===== config.mk =====
export PLATFORM = ihp-sg13g2
export DESIGN_NAME = alu_arbiter
export DESIGN_NICKNAME = d
export VERILOG_FILES = /design/src/rtl/alu_pkg.sv /design/src/rtl/alu.sv /design/src/rtl/alu_arbiter.sv
export SDC_FILE = /design/constraint.sdc
export NUM_CORES = 1
export LEC_CHECK = 0
export BUFFER_PORTS_ARGS = -buffer_cell sg13g2_buf_4
export CORE_ASPECT_RATIO = 0.7
export CORE_MARGIN = 25
export CORE_UTILIZATION = 45
export CTS_CLUSTER_DIAMETER = 40
export DETAILED_ROUTE_END_ITERATION = 16
export GPL_ROUTABILITY_DRIVEN = 0
export PLACE_DENSITY = 0.66
export SLEW_MARGIN = 5
export SYNTH_ARGS = -nofsm -noshare
export SYNTH_HDL_FRONTEND = slang
export SYNTH_SLANG_ARGS = --single-unit

===== constraint.sdc =====
create_clock -name clk -period 3.45 [get_ports clk]
set_input_delay 0.1725 -clock clk [delete_from_list [all_inputs] [get_ports clk]]
set_output_delay 0.1725 -clock clk [all_outputs]
set_load 0.05 [all_outputs]

===== src/rtl/alu_pkg.sv =====
// Shared ALU definitions: datapath width, op codes, legality check and
// the arbiter priority-pointer encoding.
package alu_pkg;

    localparam int DATA_W = 32;

    localparam logic [3:0] ALU_AND = 4'b0000;
    localparam logic [3:0] ALU_OR  = 4'b0001;
    localparam logic [3:0] ALU_ADD = 4'b0010;
    localparam logic [3:0] ALU_SUB = 4'b0110;
    localparam logic [3:0] ALU_SLT = 4'b0111;

    typedef enum logic {
        PRI0 = 1'b0,
        PRI1 = 1'b1
    } pri_e;

    function automatic logic alu_op_legal(input logic [3:0] op);
        case (op)
            ALU_AND, ALU_OR, ALU_ADD, ALU_SUB, ALU_SLT: return 1'b1;
            default:                                    return 1'b0;
        endcase
    endfunction

endpackage


===== src/rtl/alu.sv =====
// Combinational 32-bit ALU. Unknown control codes produce a zero result,
// so the zero flag is set for them.
module alu
    import alu_pkg::*;
(
    input  logic [3:0]        ctrl,
    input  logic [DATA_W-1:0] input1,
    input  logic [DATA_W-1:0] input2,
    output logic [DATA_W-1:0] result,
    output logic              zero
);

    always_comb begin
        result = '0;
        case (ctrl)
            ALU_AND: result = input1 & input2;
            ALU_OR:  result = input1 | input2;
            ALU_ADD: result = input1 + input2;
            ALU_SUB: result = input1 - input2;
            // Unsigned compare.
            ALU_SLT: result = {{(DATA_W-1){1'b0}}, (input1 < input2)};
            default: result = '0;
        endcase
    end

    assign zero = (result == '0);

endmodule


===== src/rtl/alu_arbiter.sv =====
// Round-robin sharing of one ALU between two requesters, each with a
// one-entry response buffer returned over its own valid/ready channel.
module alu_arbiter
    import alu_pkg::*;
(
    input  logic              clk,
    input  logic              rst_n,
    input  logic              req0_valid,
    output logic              req0_ready,
    input  logic [3:0]        req0_op,
    input  logic [DATA_W-1:0] req0_a,
    input  logic [DATA_W-1:0] req0_b,
    input  logic              req1_valid,
    output logic              req1_ready,
    input  logic [3:0]        req1_op,
    input  logic [DATA_W-1:0] req1_a,
    input  logic [DATA_W-1:0] req1_b,
    output logic              rsp0_valid,
    input  logic              rsp0_ready,
    output logic [DATA_W-1:0] rsp0_result,
    output logic              rsp0_zero,
    output logic              rsp0_illegal,
    output logic              rsp1_valid,
    input  logic              rsp1_ready,
    output logic [DATA_W-1:0] rsp1_result,
    output logic              rsp1_zero,
    output logic              rsp1_illegal,
    output logic              busy,
    output logic              dbg_ptr
);

    // Handshakes: a transfer happens on a rising edge where valid && ready;
    // the sender holds its payload stable while valid && !ready.

    pri_e              r_ptr;
    logic              r_rsp0_valid;
    logic [DATA_W-1:0] r_rsp0_result;
    logic              r_rsp0_zero;
    logic              r_rsp0_illegal;
    logic              r_rsp1_valid;
    logic [DATA_W-1:0] r_rsp1_result;
    logic              r_rsp1_zero;
    logic              r_rsp1_illegal;

    logic              w_elig0;
    logic              w_elig1;
    logic              w_grant0;
    logic              w_grant1;
    logic [3:0]        w_op;
    logic [DATA_W-1:0] w_a;
    logic [DATA_W-1:0] w_b;
    logic [DATA_W-1:0] w_result;
    logic              w_zero;
    logic              w_illegal;

    // A full buffer being drained this cycle can be refilled in the same cycle.
    assign w_elig0 = req0_valid && (!r_rsp0_valid || rsp0_ready);
    assign w_elig1 = req1_valid && (!r_rsp1_valid || rsp1_ready);

    assign w_grant0 = rst_n && w_elig0 && (!w_elig1 || (r_ptr == PRI0));
    assign w_grant1 = rst_n && w_elig1 && (!w_elig0 || (r_ptr == PRI1));

    assign req0_ready = w_grant0;
    assign req1_ready = w_grant1;

    assign w_op = w_grant1 ? req1_op : req0_op;
    assign w_a  = w_grant1 ? req1_a  : req0_a;
    assign w_b  = w_grant1 ? req1_b  : req0_b;

    alu u_alu (
        .ctrl   (w_op),
        .input1 (w_a),
        .input2 (w_b),
        .result (w_result),
        .zero   (w_zero)
    );

    assign w_illegal = !alu_op_legal(w_op);

    always_ff @(posedge clk or negedge rst_n) begin
        if (!rst_n) begin
            r_ptr          <= PRI0;
            r_rsp0_valid   <= 1'b0;
            r_rsp0_result  <= '0;
            r_rsp0_zero    <= 1'b0;
            r_rsp0_illegal <= 1'b0;
            r_rsp1_valid   <= 1'b0;
            r_rsp1_result  <= '0;
            r_rsp1_zero    <= 1'b0;
            r_rsp1_illegal <= 1'b0;
        end else begin
            if (w_grant0) begin
                r_ptr <= PRI1;
            end else if (w_grant1) begin
                r_ptr <= PRI0;
            end

            if (w_grant0) begin
                r_rsp0_valid   <= 1'b1;
                r_rsp0_result  <= w_result;
                r_rsp0_zero    <= w_zero;
                r_rsp0_illegal <= w_illegal;
            end else if (rsp0_ready) begin
                r_rsp0_valid   <= 1'b0;
            end

            if (w_grant1) begin
                r_rsp1_valid   <= 1'b1;
                r_rsp1_result  <= w_result;
                r_rsp1_zero    <= w_zero;
                r_rsp1_illegal <= w_illegal;
            end else if (rsp1_ready) begin
                r_rsp1_valid   <= 1'b0;
            end
        end
    end

    assign rsp0_valid   = r_rsp0_valid;
    assign rsp0_result  = r_rsp0_result;
    assign rsp0_zero    = r_rsp0_zero;
    assign rsp0_illegal = r_rsp0_illegal;
    assign rsp1_valid   = r_rsp1_valid;
    assign rsp1_result  = r_rsp1_result;
    assign rsp1_zero    = r_rsp1_zero;
    assign rsp1_illegal = r_rsp1_illegal;
    assign busy         = r_rsp0_valid || r_rsp1_valid;
    assign dbg_ptr      = (r_ptr == PRI1);

endmodule


==> flow_summary_export.csv, run 1 <==
group,metric,value,unit
floorplan,initial_utilization,0.464,
detailed_routing,vias_per_cell,6.46,
clock_tree,cts_buffers,17,
status,status,"finished with violations",
yosys,ys_types,40,
sta,timing.final.hold_violations,0,
worst_setup_path,worst-r2r-setup-slack,140,ps
yosys,post_synth_instance_area,18800,µm²
detailed_routing,wl,57400,µm
worst_setup_path,worst-path-buf-inv,5,
yosys,gate_count_after_technology_mapping,1615,
yosys,synth.yosys.seq_area_share,0.185,
detailed_routing,routedLengthmetal2,26000,µm
finish,design.final.nets,1989,
power_and_ir_drop,pwr-share-comb,0.424,
worst_setup_path,ff_to_ff_path_depth,22,
yosys,synth_top_flop_cell,"sg13g2_dfrbpq_1",
global_route,grt_usage,0.113,
floorplan,ios,216,
floorplan,tapCellCount,0,
clock_tree,clock_sinks,71,
worst_setup_path,cpMaxStageDelayCell,"sg13g2_a221oi_1",
run,maxCapViolations,0,
sta,time_the_final_worst_path_needs_with_i_o_delays_and_setup,3310,ps
detailed_routing,route.detailed.drc,0,
yosys,synth_commonest_cells,"182 x sg13g2_buf_1, 182 x sg13g2_o21ai_1, 155 x sg13g2_nand2_1",
sta,maxSlewHeadroom,0.824,
floorplan,chipWidth,294,µm
power_and_ir_drop,clock_power_share,0.239,
floorplan,floorplan.die_area,65000,µm²
sta,fmax,0.302,GHz
detailed_routing,routed-wl-metal3,30000,µm
global_route,grt_pass1_wl,84600,µm
clock_tree,clkLatencyLatePin,300,ps
yosys,synthesis.area_per_instance,11.6,µm²
worst_setup_path,crit-reg2reg-launch,"rsp0_valid",
yosys,ys_seq_elements,71,
detailed_routing,drt_first_pass_iters,5,
sta,slew_violations,0,
power_and_ir_drop,cellLeakagePower,1.26,µW
power_and_ir_drop,power.internal,2760,µW
global_route,pin_count_of_the_biggest_net_entering_global_routing,17,
power_and_ir_drop,share_seq_of_total_power,0.337,
sta,setup_viol,0,
finish,final_cells,1854,
floorplan,row_count,44,
worst_setup_path,critPathCaptureType,"register",
min_path,end_point_of_the_most_critical_hold_path,"rsp1_valid",
sta,final.period_utilization,0.959,
finish,drive_gt1_frac,0.160,
detailed_routing,drt.antenna.violating_nets,0,
clock_tree,clockRootBuffer,"sg13g2_buf_8",
worst_setup_path,cpPeakStageDelay,240,ps
floorplan,height_of_the_die,221,µm
min_path,min_from,"rsp1_ready",
sta,tightestPinTransition,441,ps
clock_tree,clk_path_buf_depth,2,
detailed_routing,drt-initial-drc-count,860,
detailed_routing,total_vias_in_the_final_route,12000,
worst_setup_path,worst_path_most_repeated_cell,"sg13g2_o21ai_1",
worst_setup_path,critPathArrivalTime,3470,ps
yosys,post-synth-top-area-cell,"sg13g2_dfrbpq_1",
worst_setup_path,cp_cell_sequence,"nand2b_2 -> and2_2 -> or2_2 -> inv_8 -> buf_8 -> buf_2 -> mux2_2 -> nor3_2 -> o21ai_1 -> a221oi_1 -> a21oi_2 -> o21ai_1 -> a22oi_1 -> buf_1 -> o21ai_1 -> nand2_2 -> a221oi_1 -> o21ai_1 -> a221oi_1 -> nand4_1 -> buf_2 -> o21ai_1",
sta,final.setup_skew,9.11,ps
min_path,holdPathStages,3,
placement,place.detailed.hpwl,48600,µm
power_and_ir_drop,post-layout-total-power,4220,µW
floorplan,total_core_area,40500,µm²
sta,hold_slack,135,ps
power_and_ir_drop,power.density_cell_area,187,nW/µm²
status,failing_checks,"max-fanout violations",
placement,number_of_buffer_cells_added_on_primary_ports,215,
detailed_routing,wl_metal4,1370,µm
clock_tree,clk_pin_slew_worst_paths,30,ps
power_and_ir_drop,switching_power,1460,µW
clock_tree,clock_tree_from_tritoncts,"done",
min_path,min-delay-path-class,"in -> reg",
worst_setup_path,rr_endpoint,"rsp1_zero",
finish,antenna_cells_inserted,0,
worst_setup_path,worstPathRequired,3610,ps
power_and_ir_drop,ir_drop_worst_vdd,6.38,mV
worst_setup_path,worst_path_dominant_cell_family,"compound AO/OA/AOI/OAI gates",
yosys,syn_nets,1757,
global_route,grt_remaining_overflow,0,
yosys,synthDominantCellAreaShare,0.185,
power_and_ir_drop,power.share.switching,0.345,
yosys,ys_warn_count,1,
placement,total_instance_count_after_detailed_placement,1798,
worst_setup_path,cp-start-kind,"register",
finish,areaGrowthSynthToFinish,19.7,%
worst_setup_path,critical_path_class,"reg -> reg",
yosys,post_synth_main_area_contributors,"sg13g2_dfrbpq_1 19%, sg13g2_o21ai_1 8.8%, sg13g2_a21oi_1 7.3%",
sta,drv_fanout,1,
global_route,first_global_vias,12100,
global_route,number_of_antenna_violations_at_the_first_check_in_global_routing,0,
finish,final.fill_count,2405,
clock_tree,clock_tree.htree_level_count,4,
detailed_routing,post_drt_wl_per_cell,30.9,µm
worst_setup_path,worstPathMaxFanout,8,
[routing by layer]
layer   part of all wire  track usage  vias to the layer above
Metal4             0.024            0                       14
Metal2              0.45        0.237                     5603
Metal5           0.00077            0                        -
Metal3              0.52        0.215                      316
Metal1                 -            -                     6048
[cell usage in the layout (no fill, tap or decap), drive strengths merged, types with 54 or more instances in the layout]
cell type,netlist,final
nand2b,57,57
o21ai,182,182
inv,57,66
nand2,156,156
dfrbpq,71,71
buf,224,454
nor2,117,117
mux2,77,77
a21oi,154,154
nand3,54,54
[worst max-delay path by stage]
stage	from	endpoint	cells past startpoint
2_1_floorplan	rsp0_valid	rsp1_zero	27
3_3_place_gp	rst_n	rsp1_zero	22
3_5_place_dp	rst_n	rsp1_zero	22
4_1_cts	rsp0_valid	rsp1_zero	21
5_1_grt	rsp0_valid	rsp1_zero	22
6_report	rsp0_valid	rsp1_zero	22
[tightest hold or removal path, cell delays in order]
cell and delay (ps):
sg13g2_buf_4 60, sg13g2_nand2b_2 90, sg13g2_nand2_1 60
[state kept, by name (all words and copies together), names as in the netlist]
name and flops:
rsp1_zero 1, rsp0_result 32, dbg_ptr 1, rsp1_illegal 1
rsp0_illegal 1, rsp1_valid 1, rsp1_result 32, rsp0_valid 1
rsp0_zero 1
[logic make-up after synthesis]
family | count (synthesis) | share of synthesized area
multiplexers | 79 | 0.0788
AO/OA/AOI/OAI | 466 | 0.253
buffers and inverters | 281 | 0.126
flip-flops | 71 | 0.185
AND/OR/NAND/NOR | 647 | 0.302
XOR/XNOR | 71 | 0.0548
[through the flow]
stage                     worst slack (ps)  TNS [ps]  area, µm²  utilization
after floorplan                        214         0      18800            -
after global placement                40.3         0      21300        0.527
after detailed placement             -49.1     -78.5      21300        0.527
after CTS                             18.1         0      22100        0.547
after global routing                 -47.6     -77.1      22500        0.556
final                                  140         0      22500        0.556
[cell type report]
| class | instances | area [µm²] | share of cell area |
|---|---|---|---|
| sequential | 71 | 3480 | 0.155 |
| clock buffer | 17 | 749 | 0.0333 |
| timing repair buffer | 437 | 4900 | 0.218 |
| inverter | 57 | 323 | 0.0144 |
| clock inverter | 9 | 49.0 | 0.00218 |
| multi-input combinational | 1263 | 13000 | 0.578 |
[power by group through the flow]
| stage | clock network, µW | registers (µW) | logic [µW] |
|---|---|---|---|
| 3_3_place_gp | 0 | 1420 | 1720 |
| 2_1_floorplan | 0 | 1690 | 882 |
| 3_5_place_dp | 0 | 1430 | 1730 |
| 4_1_cts | 1010 | 1420 | 1740 |
| 5_1_grt | 1050 | 1430 | 1920 |
| 6_report | 1010 | 1420 | 1790 |
[timing repair]
item | 4_1_cts | 5_1_grt
setup buffers | 0 | 31
setup endpoints to repair | 0 | 8
hold buffers | 0 | 0
resized for setup | 0 | 29
Power figures use the tool's default switching activity.
==> run 2: changes to the inputs <==
--- a/config.mk
+++ b/config.mk
@@ -13,6 +13,7 @@
 export DETAILED_ROUTE_END_ITERATION = 16
 export GPL_ROUTABILITY_DRIVEN = 0
 export PLACE_DENSITY = 0.66
+export RECOVER_POWER = 50
 export SLEW_MARGIN = 5
 export SYNTH_ARGS = -nofsm -noshare
 export SYNTH_HDL_FRONTEND = slang
==> run 2 against run 1 <==
  * The flow still finishes with violations (max-fanout violations)
  * Clock power is essentially flat
  * Cell area shrank 2.3%
  * Setup slack lost 16 ps
  * Critical path type unchanged
  * Core utilization shrank 1.3 points
  * Largest cell class unchanged
  * Fmax shrank 0.47%
==> flow_summary_export.csv, run 2 (synthesized netlist as in run 1, its figures left out) <==
group,metric,value,unit
run,maxCapViolations,0,
detailed_routing,drt_first_pass_iters,5,
worst_setup_path,rr_endpoint,"rsp1_zero",
placement,total_instance_count_after_detailed_placement,1798,
finish,final_common_cell,"sg13g2_buf_1",
clock_tree,clk_pin_slew_worst_paths,30,ps
finish,design.final.nets,1989,
finish,drive_gt1_frac,0.121,
finish,final.fill_count,2458,
min_path,end_point_of_the_most_critical_hold_path,"rsp1_valid",
worst_setup_path,critical_path_class,"reg -> reg",
min_path,min_from,"rsp1_ready",
worst_setup_path,worstPathMaxFanout,8,
floorplan,total_core_area,40500,µm²
finish,layout_common_cells,"260 x sg13g2_buf_1, 182 x sg13g2_o21ai_1, 152 x sg13g2_nand2_1",
detailed_routing,route.detailed.drc,0,
detailed_routing,total_vias_in_the_final_route,12000,
placement,number_of_buffer_cells_added_on_primary_ports,215,
clock_tree,clock_tree.htree_level_count,4,
placement,place.detailed.hpwl,48600,µm
global_route,grt_pass1_wl,84600,µm
clock_tree,clock_tree_from_tritoncts,"done",
worst_setup_path,worst-r2r-setup-slack,120,ps
worst_setup_path,critPathArrivalTime,3490,ps
global_route,grt_remaining_overflow,0,
sta,totalNegativeSetupSlack,0,ps
status,status,"finished with violations",
sta,tightestPinTransition,450,ps
global_route,number_of_antenna_violations_at_the_first_check_in_global_routing,0,
sta,maxSlewHeadroom,0.820,
power_and_ir_drop,ir_drop_worst_vdd,3.90,mV
clock_tree,clk_path_buf_depth,2,
sta,hold_slack,135,ps
detailed_routing,vias_per_cell,6.49,
sta,final.period_utilization,0.964,
power_and_ir_drop,power.internal,2650,µW
power_and_ir_drop,pwr-share-comb,0.410,
sta,drv_fanout,1,
power_and_ir_drop,cellLeakagePower,1.27,µW
sta,time_the_final_worst_path_needs_with_i_o_delays_and_setup,3330,ps
floorplan,row_count,44,
clock_tree,cts_buffers,17,
finish,final_cells,1854,
power_and_ir_drop,switching_power,1440,µW
floorplan,floorplan.die_area,65000,µm²
power_and_ir_drop,power.share.switching,0.353,
floorplan,chipWidth,294,µm
global_route,pin_count_of_the_biggest_net_entering_global_routing,17,
worst_setup_path,cp-start-kind,"register",
sta,final.setup_skew,9.44,ps
floorplan,ios,216,
finish,areaGrowthSynthToFinish,16.9,%
min_path,holdPathStages,3,
finish,area.sequential,3480,µm²
worst_setup_path,crit-reg2reg-launch,"rsp0_valid",
finish,antenna_cells_inserted,0,
floorplan,height_of_the_die,221,µm
sta,slew_violations,0,
detailed_routing,post_drt_wl_per_cell,31.0,µm
min_path,min-delay-path-class,"in -> reg",
finish,area_of_the_multi_input_gates,13000,µm²
sta,setup_viol,0,
clock_tree,clock_sinks,71,
power_and_ir_drop,post-layout-total-power,4090,µW
global_route,grt_usage,0.113,
global_route,first_global_vias,12100,
worst_setup_path,critPathCaptureType,"register",
detailed_routing,drt-initial-drc-count,899,
power_and_ir_drop,share_seq_of_total_power,0.344,
clock_tree,clockRootBuffer,"sg13g2_buf_8",
clock_tree,clkLatencyLatePin,300,ps
detailed_routing,drt.antenna.violating_nets,0,
floorplan,tapCellCount,0,
worst_setup_path,worstPathRequired,3610,ps
detailed_routing,wl,57400,µm
clock_tree,hold_buffers,0,
worst_setup_path,ff_to_ff_path_depth,22,
status,failing_checks,"max-fanout violations",
sta,timing.final.hold_violations,0,
floorplan,initial_utilization,0.464,
sta,fmax,0.301,GHz
power_and_ir_drop,power.density_cell_area,186,nW/µm²
power_and_ir_drop,clock_power_share,0.246,
run 2: power groups by stage:
| stage | sequential [µW] | clock, µW | combinational, µW |
|---|---|---|---|
| global placement | 1420 | 0 | 1720 |
| floorplan | 1690 | 0 | 882 |
| global route | 1420 | 1050 | 1810 |
| detailed placement | 1430 | 0 | 1730 |
| finish | 1410 | 1000 | 1680 |
| CTS | 1420 | 1010 | 1740 |
run 2: worst max path at each step:
stage,depth (start not counted),startpoint,endpoint
after detailed placement,22,rst_n,rsp1_zero
after global placement,22,rst_n,rsp1_zero
after global routing,22,rsp0_valid,rsp1_zero
final,22,rsp0_valid,rsp1_zero
after floorplan,27,rsp0_valid,rsp1_zero
after CTS,21,rsp0_valid,rsp1_zero
run 2: routing by layer:
| layer | global-route usage | vias to the layer above | routed length, µm |
|---|---|---|---|
| Metal5 | 0 | - | 100 |
| Metal4 | 0 | 13 | 1560 |
| Metal3 | 0.215 | 355 | 29800 |
| Metal2 | 0.237 | 5619 | 25900 |
| Metal1 | - | 6049 | - |
run 2: cell type report:
cell class	count	share of cell area
clock buffer	17	0.0341
multi-input combinational	1263	0.591
inverter	57	0.0147
timing repair buffer	437	0.199
clock inverter	9	0.00223
sequential	71	0.158
run 2: critical path, cell delays in order (launching register included):
cell and delay, ps:
sg13g2_dfrbpq_2 190, sg13g2_nand2b_2 70, sg13g2_and2_2 120, sg13g2_or2_2 180, sg13g2_inv_8 50, sg13g2_buf_4 110
sg13g2_and4_1 140, sg13g2_a22oi_1 140, sg13g2_or3_1 240, sg13g2_nand4_1 70, sg13g2_buf_4 130, sg13g2_nand4_1 180
sg13g2_nand3_1 100, sg13g2_a22oi_1 160, sg13g2_buf_1 120, sg13g2_o21ai_1 140, sg13g2_nand2_2 110, sg13g2_a221oi_1 250
sg13g2_o21ai_1 110, sg13g2_a221oi_1 210, sg13g2_nand4_1 170, sg13g2_buf_2 120, sg13g2_o21ai_1 90
run 2: timing repair:
| item | 4_1_cts | 5_1_grt |
|---|---|---|
| resized for setup | 0 | 29 |
| setup buffers | 0 | 31 |
| endpoints found under the setup margin | 0 | 8 |
run 2: per-stage QoR:
stage / cell area [µm²] / worst slack, ps / util
floorplan: 18800 / 214 / -
global placement: 21300 / 40.3 / 0.527
global route: 22000 / -46.8 / 0.543
detailed placement: 21300 / -49.1 / 0.527
finish: 22000 / 125 / 0.543
CTS: 22100 / 18.1 / 0.547
